### src/rtl/fetch_unit_pkg.sv
// Shared constants and types for the instruction-fetch stage.
//   ADDR_W    default PC / instruction-memory byte-address width
//   RESET_PC  default first fetch address after reset
//   PC_INC    byte stride between sequential 16-bit instructions
//   INSTR_W   instruction width
//   NOP       encoding loaded into an empty IF/ID register
package fetch_unit_pkg;
    localparam int ADDR_W = 16;
    localparam logic [ADDR_W-1:0] RESET_PC = 16'h0000;
    localparam int PC_INC = 2;
    localparam int INSTR_W = 16;
    localparam logic [INSTR_W-1:0] NOP = 16'h0000;

    typedef enum logic [1:0] {
        FETCH_IDLE,
        FETCH_REQ,
        FETCH_WAIT
    } fetch_state_e;
endpackage

### src/rtl/fetch_skid_buf.sv
// One-entry holding register for a fetched instruction that decode could
// not accept (IF/ID stalled when the response arrived).
//   clk, rst_n            clock, async active-low reset
//   push, push_instr/pc   capture a response (replaces any held entry)
//   pop                   entry consumed by IF/ID
//   clear                 drop the entry (redirect)
//   instr, pc, full       held entry and its occupancy
module fetch_skid_buf #(
    parameter int ADDR_W = 16
) (
    input  logic                             clk,
    input  logic                             rst_n,
    input  logic                             push,
    input  logic                             pop,
    input  logic                             clear,
    input  logic [fetch_unit_pkg::INSTR_W-1:0] push_instr,
    input  logic [ADDR_W-1:0]                push_pc,
    output logic [fetch_unit_pkg::INSTR_W-1:0] instr,
    output logic [ADDR_W-1:0]                pc,
    output logic                             full
);
    import fetch_unit_pkg::*;

    always_ff @(posedge clk or negedge rst_n) begin
        if (!rst_n) begin
            full  <= 1'b0;
            instr <= NOP;
            pc    <= '0;
        end else if (clear) begin
            full <= 1'b0;
        end else if (push) begin
            full  <= 1'b1;
            instr <= push_instr;
            pc    <= push_pc;
        end else if (pop) begin
            full <= 1'b0;
        end
    end
endmodule

### src/rtl/fetch_unit.sv
// Instruction-fetch stage plus IF/ID pipeline register. Keeps at most one
// request outstanding, honours hazard-unit stalls and flushes on redirect.
//   clk, rst_n             clock, async active-low reset
//   PCWrite, IFWrite       hazard-unit stall controls (0 = hold)
//   br_taken, br_target    one-cycle redirect from branch resolution
//   imem_req, imem_addr    fetch request (combinational)
//   imem_valid, imem_rdata fetch response
//   ifid_instr/pc/valid    IF/ID register towards decode
//
//   state      | meaning
//   FETCH_IDLE | first cycle after reset release, nothing issued
//   FETCH_REQ  | no request outstanding; issue when allowed
//   FETCH_WAIT | one request outstanding, waiting for imem_valid
module fetch_unit #(
    parameter int ADDR_W = fetch_unit_pkg::ADDR_W,
    parameter logic [ADDR_W-1:0] RESET_PC = fetch_unit_pkg::RESET_PC
) (
    input  logic                               clk,
    input  logic                               rst_n,
    input  logic                               PCWrite,
    input  logic                               IFWrite,
    input  logic                               br_taken,
    input  logic [ADDR_W-1:0]                  br_target,
    output logic                               imem_req,
    output logic [ADDR_W-1:0]                  imem_addr,
    input  logic                               imem_valid,
    input  logic [fetch_unit_pkg::INSTR_W-1:0] imem_rdata,
    output logic [fetch_unit_pkg::INSTR_W-1:0] ifid_instr,
    output logic [ADDR_W-1:0]                  ifid_pc,
    output logic                               ifid_valid
);
    import fetch_unit_pkg::*;

    fetch_state_e      state, state_next;
    logic [ADDR_W-1:0] pc, pc_next, fetch_pc;
    logic              discard, discard_next;
    logic              resp_use, skid_push, skid_pop, skid_full_after;
    logic              can_issue, issue;
    logic [INSTR_W-1:0] skid_instr;
    logic [ADDR_W-1:0] skid_pc;
    logic              skid_full;

    fetch_skid_buf #(.ADDR_W(ADDR_W)) u_skid (
        .clk        (clk),
        .rst_n      (rst_n),
        .push       (skid_push),
        .pop        (skid_pop),
        .clear      (br_taken),
        .push_instr (imem_rdata),
        .push_pc    (fetch_pc),
        .instr      (skid_instr),
        .pc         (skid_pc),
        .full       (skid_full)
    );

    // A response is only consumed in WAIT, when it is not stale and not
    // overtaken by a redirect in the same cycle.
    always_comb begin
        resp_use        = (state == FETCH_WAIT) && imem_valid && !discard && !br_taken;
        skid_push       = resp_use && (!IFWrite || skid_full);
        skid_pop        = !br_taken && IFWrite && skid_full;
        skid_full_after = !br_taken && (skid_push || (skid_full && !skid_pop));
        can_issue       = PCWrite && !br_taken && !skid_full_after;
        issue           = can_issue && ((state == FETCH_REQ) || resp_use);
    end

    assign imem_req  = issue;
    assign imem_addr = pc;

    always_comb begin
        state_next   = state;
        discard_next = discard;
        pc_next      = pc;
        if (br_taken) begin
            pc_next = br_target;
        end else if (issue) begin
            pc_next = pc + ADDR_W'(PC_INC);
        end
        case (state)
            FETCH_IDLE: state_next = FETCH_REQ;
            FETCH_REQ:  if (issue) state_next = FETCH_WAIT;
            FETCH_WAIT: begin
                if (imem_valid) begin
                    discard_next = 1'b0;
                    state_next   = issue ? FETCH_WAIT : FETCH_REQ;
                end else if (br_taken) begin
                    // stay until the abandoned response comes back
                    discard_next = 1'b1;
                end
            end
            default: state_next = FETCH_IDLE;
        endcase
    end

    always_ff @(posedge clk or negedge rst_n) begin
        if (!rst_n) begin
            state    <= FETCH_IDLE;
            pc       <= RESET_PC;
            fetch_pc <= RESET_PC;
            discard  <= 1'b0;
        end else begin
            state   <= state_next;
            pc      <= pc_next;
            discard <= discard_next;
            if (issue) fetch_pc <= pc;
        end
    end

    always_ff @(posedge clk or negedge rst_n) begin
        if (!rst_n) begin
            ifid_valid <= 1'b0;
            ifid_instr <= NOP;
            ifid_pc    <= '0;
        end else if (br_taken) begin
            ifid_valid <= 1'b0;
        end else if (IFWrite) begin
            if (skid_full) begin
                ifid_valid <= 1'b1;
                ifid_instr <= skid_instr;
                ifid_pc    <= skid_pc;
            end else if (resp_use) begin
                ifid_valid <= 1'b1;
                ifid_instr <= imem_rdata;
                ifid_pc    <= fetch_pc;
            end else begin
                ifid_valid <= 1'b0;
            end
        end
    end
endmodule

### config.mk
export PLATFORM = asap7
export DESIGN_NAME = fetch_unit
export DESIGN_NICKNAME = d
export VERILOG_FILES = /design/src/rtl/fetch_unit_pkg.sv /design/src/rtl/fetch_skid_buf.sv /design/src/rtl/fetch_unit.sv
export SDC_FILE = /design/constraint.sdc
export NUM_CORES = 1
export LEC_CHECK = 0
export BUFFER_PORTS_ARGS = -buffer_cell BUFx2_ASAP7_75t_R
export CORE_MARGIN = 0.5
export CORE_UTILIZATION = 46
export CORNER = TC
export CTS_BUF_LIST = BUFx4_ASAP7_75t_R
export CTS_CLUSTER_DIAMETER = 15
export CTS_CLUSTER_SIZE = 28
export DETAILED_ROUTE_END_ITERATION = 12
export PLACE_DENSITY = 0.68
export SYNTH_ARGS = -nofsm -noshare
export SYNTH_HDL_FRONTEND = slang
export SYNTH_SLANG_ARGS = --single-unit
### constraint.sdc
# times in ps, capacitances in fF
create_clock -name clk -period 745 [get_ports clk]
set_clock_uncertainty 10 [all_clocks]
set_input_delay 37.25 -clock clk [delete_from_list [all_inputs] [get_ports clk]]
set_output_delay 37.25 -clock clk [all_outputs]
set_load 2 [all_outputs]
==> metrics, run 1 <==
status=completed; RSZ-0062 raised after global routing=no; register area share after synthesis=0.533; total congestion overflow=0; Max Freq=2.08 GHz; Reg2Reg Setup Slack=307 ps; synthesized cell area=just over 70 µm²; synth unique cells=30; Critical Path RT=between 600 and 700 ps; GRT Total Usage=0.0935; DRC Markers=0; die area=182 µm²; die width=around 14 µm; flops & latches, synth=approximately 100; slowest CP cell=INVx2; Warnings, synthesis=1; Clock Path Buffers=2; setup ws final=roughly 260 ps; worst-skew pair later-pin latency=between 60 and 70 ps; Vias/cell=6.45; Syn Area/Cell=about 0.15 µm²; share of layout cells above drive strength 1=0.341; M4 routed WL=between 100 and 150 µm; Avg WL per Cell=1.64 µm; largest net degree at the start of global routing=77; global-route wire length before repair=2.20 mm; Clock Pin Slew Worst Setup and Hold Paths=about 28 ps; IO Port Bufs=between 80 and 90; Worst setup EP type=output port; CP peak stage delay=slightly above 80 ps; critical path type=register to output port; P_leak=61.2 nW; wl on M2=~540 µm; post-route clock period utilization=0.644; Final Setup Violations=0; # IOs=between 80 and 90; final WL=about 1.3 mm; worst vdd ir=1.40 mV; post-detail-place hpwl=slightly below 900 µm; vias in the first global route=4882; crit path launch type=register; Routed Antenna Nets=0; max-slew violation count=0; area grow syn2layout=23.6%; gpl congestion=roughly 0.52; 1st-pass router iterations=4; Final min period=just under 500 ps; DR WL M3=about 650 µm; Clock Sinks=a little over 100; dpl cells=741; DRT iter0 DRCs=87; H-tree depth=3; CTS resizes=0; P per Cell Area=about 6400 nW/µm²; transition time of the tightest slew-check pin=roughly 240 ps; CP delay by family, top=buffers and inverters; worst hold path type=input pin to register; worst path bufs/invs=3; Initial Util=0.466; n_diodes=0; Root Driver=BUFx4; CTS tree=built; Post-Synthesis Cells=489; Nets=757; Finished Layout Cells=816; via count=about 5300; CTS buffer count=9; Chip Height=about 14 µm; CP max FO=38; Fin Setup TNS=0 ps; Worst Path Arrival=around 430 ps; row cnt=46; Core Region=between 150 and 200 µm²; DP Worst Slack=approximately 330 ps; Rel. slew slack=0.252; crit-path cells=INVx1 > OR4x1 > OA21x2 > INVx2 > BUFx2; final hold vios=0; max-cap viol count=0
==> metal layers <==
metal / up-vias / track usage / share of wire
M7: - / 0 / 0
M6: 0 / 0 / 0
M5: 0 / 0.0295 / 0.028
M4: 48 / 0.0221 / 0.086
M3: 317 / 0.180 / 0.48
M2: 2915 / 0.230 / 0.40
M1: 1980 / - / -
==> power breakdown <==
group / switching [mW] / internal (mW)
combinational: 0.0956 / 0.104
sequential: 0.0475 / 0.247
clock: 0.0518 / 0.0268
==> synth_stat cells, drive strengths merged <==
cell type	instances	area [µm²]
AOI22	1	0.146
NAND2	69	6.04
OR4	4	0.437
OA22	1	0.146
NOR3	2	0.321
AND5	2	0.233
OR3	11	0.962
AND4	2	0.204
AO221	5	0.744
OA211	35	4.08
BUF	31	2.52
OA21	33	3.37
TIEHI	1	0.0437
AND2	3	0.262
AO21	58	5.07
INV	76	3.35
OR5	2	0.233
AO32	8	0.933
NOR2	23	2.01
AOI21	17	1.98
DFFASRHQN	101	38.3
XNOR2	1	0.160
OR2	2	0.204
MAJ	1	0.131
==> final timing paths <==
path / from / endpoint / cells after the start
setup / recovery: state[0]$_DFFE_PN0P_ / imem_req / 5
hold / removal: br_target[15] / imem_addr[15]$_DFFE_PN0P_ / 3
setup reg to reg: state[1]$_DFFE_PN0P_ / u_skid.pc[0]$_DFFE_PN0P_ / 5
hold reg to reg: ifid_instr[4]$_DFFE_PN0P_ / ifid_instr[4]$_DFFE_PN0P_ / 1
max in group asynchronous: rst_n / fetch_pc[3]$_DFFE_PN0P_ / 3
min in group asynchronous: rst_n / ifid_instr[1]$_DFFE_PN0P_ / 3
==> sequential cells by signal (all words and copies together) (netlist names) <==
signal        count
fetch_pc         16
ifid_instr       16
ifid_pc          16
imem_addr        16
u_skid.instr     16
u_skid.pc        16
state             2
discard           1
ifid_valid        1
u_skid.full       1
==> logic make-up after synthesis <==
kind of cell | count (synthesis) | synth area share
buffers and inverters | 107 | 0.0817
xor gates and xnor gates | 1 | 0.00223
AOI/OAI and AO/OA | 158 | 0.229
and+or+nand+nor | 120 | 0.152
other | 1 | 0.000609
adders and majority gates | 1 | 0.00183
DFF | 101 | 0.533
==> area by class of cell <==
cell class                 instances  area, µm²
timing repair buffer             150       11.0
multi-input combinational        280       27.7
inverter                          76       3.35
tap                               92       2.68
tie                              101       4.42
fill                             846       65.4
clock buffer                      10       1.02
sequential                       101       38.3
clock inverter                     6      0.394
==> tightest hold or removal path, delay by kind of cell <==
kind / cells / cell delay (ps)
buf+inv: 2 / 32
compound gates: 1 / 29
==> cell usage in the layout (no fill, tap or decap), types with 2 or more instances in the layout <==
cell and n:
BUFx4 10, AO32x1 8, OR4x1 2, INVx2 6, AND5x1 2, AO21x1 58, OA21x2 33, AOI21x1 17
NOR3x1 2, BUFx3 5, DFFASRHQNx1 101, AND2x2 3, BUFx2 145, AND4x1 2, TIEHIx1 101, OR4x2 2
NAND2x1 69, OA211x2 35, OR5x1 2, AO221x1 4, OR3x1 11, NOR2x1 23, INVx1 74
==> metrics by stage <==
| stage | cell area [µm²] | util | power (mW) | hold slack (ps) |
|---|---|---|---|---|
| finish | 88.8 | 0.576 | 0.572 | 5.56 |
| global route | 88.8 | 0.576 | 0.595 | 1.18 |
| CTS | 88.6 | 0.574 | 0.575 | 0.385 |
| detailed placement | 83.1 | 0.539 | 0.494 | 38.5 |
| global placement | 83.1 | 0.539 | 0.491 | 38.3 |
| floorplan | 76.3 | - | 0.442 | 6.09 |
==> what timing repair did <==
action | 4_1_cts | 5_1_grt
endpoints found under the setup margin | 0 | 0
hold buffers | 56 | 3
hold endpoints to repair | 77 | 3
setup buffers | 0 | 0
(Power assumes the default switching activity.)
==> inputs of run 2 (changes only) <==
--- a/config.mk
+++ b/config.mk
@@ -13,7 +13,7 @@
 export CTS_CLUSTER_DIAMETER = 15
 export CTS_CLUSTER_SIZE = 28
 export DETAILED_ROUTE_END_ITERATION = 12
-export PLACE_DENSITY = 0.68
+export PLACE_DENSITY = 0.71
 export SYNTH_ARGS = -nofsm -noshare
 export SYNTH_HDL_FRONTEND = slang
 export SYNTH_SLANG_ARGS = --single-unit
==> constraint.sdc (replaced) <==
# times in ps, capacitances in fF
create_clock -name clk -period 420 [get_ports clk]
set_clock_uncertainty 10 [all_clocks]
set_input_delay 21 -clock clk [delete_from_list [all_inputs] [get_ports clk]]
set_output_delay 21 -clock clk [all_outputs]
set_load 2 [all_outputs]
==> run 2 against run 1 <==
Utilization rose by 2.1 points. Routed wire length up 3.1%. Highest routed layer unchanged. Hold slack got worse by 2.2 ps. Die area unchanged. Critical endpoint unchanged. Sequential cell count stayed put. Clock power rose by 86%. Largest cell class unchanged. First-iteration DRC count up 99%. Setup slack got worse by 200 ps. Global-route usage up 0.29 points. Design area up 3.6%.
==> metrics, run 2 (same netlist as run 1, synthesis figures left out) <==
Clock Sinks=101 (unchanged); gpl congestion=0.540 (+3.3%); M4 routed WL=129 µm (+12%); max-cap viol count=0 (unchanged); transition time of the tightest slew-check pin=199 ps (-40.4 ps); post-route clock period utilization=0.850; top layer in use=M5; share of layout cells above drive strength 1=0.376 (+0.0353); Routed Antenna Nets=0 (unchanged); Comb pwr share=0.365 (+0.017); area grow syn2layout=28.1%; vias in the first global route=5171 (+5.9%); DRT iter0 DRCs=173 (+99%); CP max FO=25 (-34%); Final min period=357 ps; Critical Path RT=389 ps (-309 ps); Worst setup EP type=output port; DR WL M3=680 µm (+4.9%); Nets=798 (+5.4%); critical path type=register to output port; Root Driver=BUFx4; post-detail-place hpwl=891 µm (+0.46%); IO Port Bufs=87 (unchanged); total chip power=1.05 mW (+84%); Avg WL per Cell=1.61 µm (-1.9%); 1st-pass router iterations=4 (unchanged); CTS tree=built; global-route wire length before repair=2.29 mm (+3.9%); max-slew violation count=0 (unchanged); Rel. slew slack=0.378 (+0.126); Worst Path Arrival=326 ps (-107 ps); Chip Height=13.5 µm (unchanged); crit path launch type=register; Clock Pin Slew Worst Setup and Hold Paths=29 ps (about the same); switching part of the total power=0.341 (about the same); Max Freq=around 2.8 GHz; worst-skew pair later-pin latency=66 ps (about the same); DP Worst Slack=94.5 ps (-231 ps); clock power share=0.139 (+0.002); P per Cell Area=11400 nW/µm² (+77%); H-tree depth=3 (unchanged); n_diodes=0 (unchanged); largest net degree at the start of global routing=65 (-16%); Core Region=154 µm² (unchanged); die area=182 µm² (unchanged); die width=13.5 µm (unchanged); setup ws final=62.9 ps (-202 ps); status=completed; via count=5483 (+4.2%); Initial Util=0.466 (unchanged); internal power=694 µW (+84%); total congestion overflow=0 (unchanged); Final Setup Violations=0 (unchanged); sw power=359 µW (+84%); DRC Markers=0 (unchanged); Fin Setup TNS=0 ps (unchanged); Vias/cell=6.40 (-0.75%); P_leak=65.4 nW (+6.9%); # IOs=88 (unchanged); CTS buffer count=9 (unchanged); RSZ-0062 raised after global routing=no; Clock Path Buffers=2 (unchanged); worst hold margin=3.36 ps (-2.20 ps); commonest non-fill, non-tap cells in the layout=BUFx2 (184), DFFASRHQNx1 (101), TIEHIx1 (101), INVx1 (74), NAND2x1 (69); wl on M2=525 µm (-2.4%); row cnt=46 (unchanged); most common cell after layout, fill and taps aside=BUFx2; worst hold path type=input pin to register; Seq pwr share=0.495 (-0.019); worst vdd ir=2.82 mV (+100%); GRT Total Usage=0.0964 (+0.00288); final WL=1.38 mm (+3.1%); final hold vios=0 (unchanged)
-- run 2: what timing repair did --
action	CTS	global route
gates resized for setup	0	0
hold buffers	97	1
setup buffers	0	0
endpoints found under the hold margin	96	2
-- run 2: area by class of cell --
type                            instances  area [µm²]
Clock buffer                           10        1.02
Clock inverter                          6       0.481
Fill cell                             786        62.2
Inverter                               76        3.35
Multi-Input combinational cell        280        27.7
Sequential cell                       101        38.3
Tap cell                               92        2.68
Tie cell                              101        4.42
Timing Repair Buffer                  191        14.1
-- run 2: worst paths after layout --
check	from	end	cells past startpoint	slack, ps
max	u_skid.full$_DFFE_PN0P_	imem_req	5	63
min	imem_valid	discard$_DFFE_PN0P_	5	3
max reg2reg	u_skid.full$_DFFE_PN0P_	imem_addr[12]$_DFFE_PN0P_	7	78
min reg2reg	ifid_instr[3]$_DFFE_PN0P_	ifid_instr[3]$_DFFE_PN0P_	1	46
max in group asynchronous	rst_n	u_skid.instr[6]$_DFFE_PN0P_	5	313
min in group asynchronous	rst_n	u_skid.pc[14]$_DFFE_PN0P_	5	14
-- run 2: power by group through the flow --
stage          clock network, mW  registers, mW  logic [mW]
5_1_grt                    0.157          0.529       0.406
3_5_place_dp                   0          0.532       0.345
3_3_place_gp                   0          0.529       0.340
4_1_cts                    0.149          0.522       0.385
6_report                   0.146          0.522       0.385
2_1_floorplan                  0          0.520       0.264
-- run 2: per-layer routing --
layer / up-vias / global-route usage
M6: 0 / 0
M1: 2062 / -
M2: 3028 / 0.230
M3: 339 / 0.191
M4: 54 / 0.0221
M7: - / 0
M5: 0 / 0.0314
-- run 2: critical path: stages (launching register included) --
cell,delay [ps]
DFFASRHQNx1,84
NOR2x1,26
OR5x1,52
OA21x2,23
INVx2,37
BUFx2,37
-- run 2: through the flow --
step	util	instances	area [µm²]
final	0.597	857	92.1
after global placement	0.541	743	83.4
after CTS	0.596	856	92.0
after floorplan	-	589	76.3
after global routing	0.597	857	92.1
after detailed placement	0.541	743	83.4
==> inputs of run 3 (changes only) <==
--- a/config.mk
+++ b/config.mk
@@ -7,13 +7,13 @@
 export LEC_CHECK = 0
 export BUFFER_PORTS_ARGS = -buffer_cell BUFx2_ASAP7_75t_R
 export CORE_MARGIN = 0.5
-export CORE_UTILIZATION = 46
+export CORE_UTILIZATION = 53
 export CORNER = TC
 export CTS_BUF_LIST = BUFx4_ASAP7_75t_R
 export CTS_CLUSTER_DIAMETER = 15
 export CTS_CLUSTER_SIZE = 28
 export DETAILED_ROUTE_END_ITERATION = 12
-export PLACE_DENSITY = 0.71
+export PLACE_DENSITY = 0.8
 export SYNTH_ARGS = -nofsm -noshare
 export SYNTH_HDL_FRONTEND = slang
 export SYNTH_SLANG_ARGS = --single-unit
==> run 3 against run 2 <==
Routed wire length up 2.7%. Register-to-register slack got worse by 5 ps. Sequential power is essentially flat. Largest cell class unchanged. Largest power group unchanged.
==> metrics, run 3 (same netlist as run 1, synthesis figures left out) <==
Clock Sinks=101 (unchanged); DP Area=83.2 µm² (-0.28%); P per Cell Area=11500 nW/µm² (+0.31%); Chip Height=12.6 µm (-6.3%); DP Worst Slack=77.2 ps (-17.4 ps); Nets=798 (unchanged); total chip power=1.05 mW (+0.14%); Worst setup EP type=output port; post-route cell area=91.9 µm² (-0.17%); M4 routed WL=164 µm (+27%); FILL cells=656 (-17%); Min-Delay Startpoint=imem_valid; status=completed; CP delay by family, top=buffers and inverters; worst setup path startpoint=state[0]$_DFFE_PN0P_; critical path type=register to output port; 1st-pass router iterations=4 (unchanged); Fin Setup TNS=0 ps (unchanged); setup ws final=64.2 ps (+1.25 ps); Critical Path RT=389 ps (about the same); CTS buffer count=9 (unchanged); GRT Total Usage=0.113 (+0.0166); Vias/cell=6.47 (+1.2%); # IOs=88 (unchanged); Final Setup Violations=0 (unchanged); Max Freq=2.81 GHz (+0.35%); P_leak=65.5 nW (+0.17%); Rel. slew slack=0.354 (-0.0243); H-tree depth=3 (unchanged); DRC Markers=0 (unchanged); RR Startpoint=u_skid.full$_DFFE_PN0P_; final WL=1.42 mm (+2.7%); worst-skew pair later-pin latency=67 ps (about the same); Root Driver=BUFx4; vias in the first global route=5187 (+0.31%); post-route clock period utilization=0.847 (-0.00297); max-cap viol count=0 (unchanged); row cnt=42 (-8.7%); worst path bufs/invs=3 (+1); via count=5496 (+0.24%); Clock Path Buffers=2 (unchanged); final core occ=0.701 (+0.104); Final min period=356 ps (-1.25 ps); post-detail-place hpwl=880 µm (-1.2%); Avg WL per Cell=1.67 µm (+3.6%); area grow syn2layout=27.9%; dpl cells=735 (-1.1%); worst hold margin=3.94 ps (+0.580 ps); share of layout cells above drive strength 1=0.376 (unchanged); global-route wire length before repair=2.37 mm (+3.6%); worst hold path type=input pin to register; crit-path cells=INVx1 > OR4x1 > OA21x2 > INVx2 > BUFx2; crit path launch type=register; M3 Track Usage GR=0.242 (+0.0514); Finished Layout Cells=849 (-0.93%); largest net degree at the start of global routing=67 (+3.1%); die area=160 µm² (-12%); M4 Resource Use GR=0.0402 (+0.0181); Clock Pin Slew Worst Setup and Hold Paths=30 ps (about the same); wl on M2=474 µm (-9.7%); max-slew violation count=0 (unchanged); slowest CP cell=DFFASRHQNx1; worst vdd ir=3.88 mV (+38%); commonest non-fill, non-tap cells in the layout=BUFx2 (183), DFFASRHQNx1 (101), TIEHIx1 (101), INVx1 (74), NAND2x1 (69); CP peak stage delay=71 ps (-13 ps); total congestion overflow=0 (unchanged); transition time of the tightest slew-check pin=207 ps (+7.78 ps); CTS tree=built; grt M2 use=0.247 (+0.0161); CP max FO=25 (unchanged); most common cell after layout, fill and taps aside=BUFx2; DR WL M3=746 µm (+9.7%); Routed Antenna Nets=0 (unchanged); IO Port Bufs=87 (unchanged); Core Region=131 µm² (-15%); gpl congestion=0.533 (-1.2%); final hold vios=0 (unchanged); layer with the highest usage=M2; Worst Path Arrival=325 ps (about the same); RSZ-0062 raised after global routing=no; die width=12.6 µm (-6.3%); Initial Util=0.549 (+0.0825); n_diodes=0 (unchanged); DRT iter0 DRCs=110 (-36%)
## run 3: final cells by class
class / count / area, µm² / area share
clock buffers: 11 / 1.12 / 0.0122
clock inverters: 5 / 0.350 / 0.00381
inverters: 76 / 3.35 / 0.0365
multi-input cells: 280 / 27.7 / 0.301
flip-flops and latches: 101 / 38.3 / 0.417
well taps: 84 / 2.45 / 0.0267
tie cells: 101 / 4.42 / 0.0481
repair buffers: 191 / 14.2 / 0.155
## run 3: worst reg2reg max path, stage delays in order, from the launching register on
cell	delay, ps
DFFASRHQNx1	76
BUFx3	88
AOI21x1	31
BUFx3	42
OA211x2	66
AOI21x1	14
## run 3: path summary, 6_finish.rpt
path,cells past startpoint,endpoint,slack (ps)
worst min register to register,1,ifid_instr[8]$_DFFE_PN0P_,47
worst max register to register,5,ifid_instr[1]$_DFFE_PN0P_,72
worst max-delay path,5,imem_req,64
max in group asynchronous,5,ifid_instr[6]$_DFFE_PN0P_,341
min in group asynchronous,5,u_skid.instr[9]$_DFFE_PN0P_,8
worst min-delay path,4,state[0]$_DFFE_PN0P_,4
## run 3: per-layer routing
metal | vias to the layer above | part of all wire
M5 | 0 | 0.022
M4 | 47 | 0.12
M7 | - | 0
M1 | 2062 | -
M2 | 2977 | 0.33
M3 | 410 | 0.53
M6 | 0 | 0
## run 3: repair_timing
item,CTS,global route
endpoints found under the hold margin,111,0
setup buffers,0,0
hold buffers,98,0
## run 3: where the power goes
group	internal [mW]	switching [mW]	total, mW	leakage (nW)
registers	0.438	0.0851	0.523	18.0
clock network	0.0515	0.0924	0.144	1.67
logic	0.207	0.181	0.387	45.9
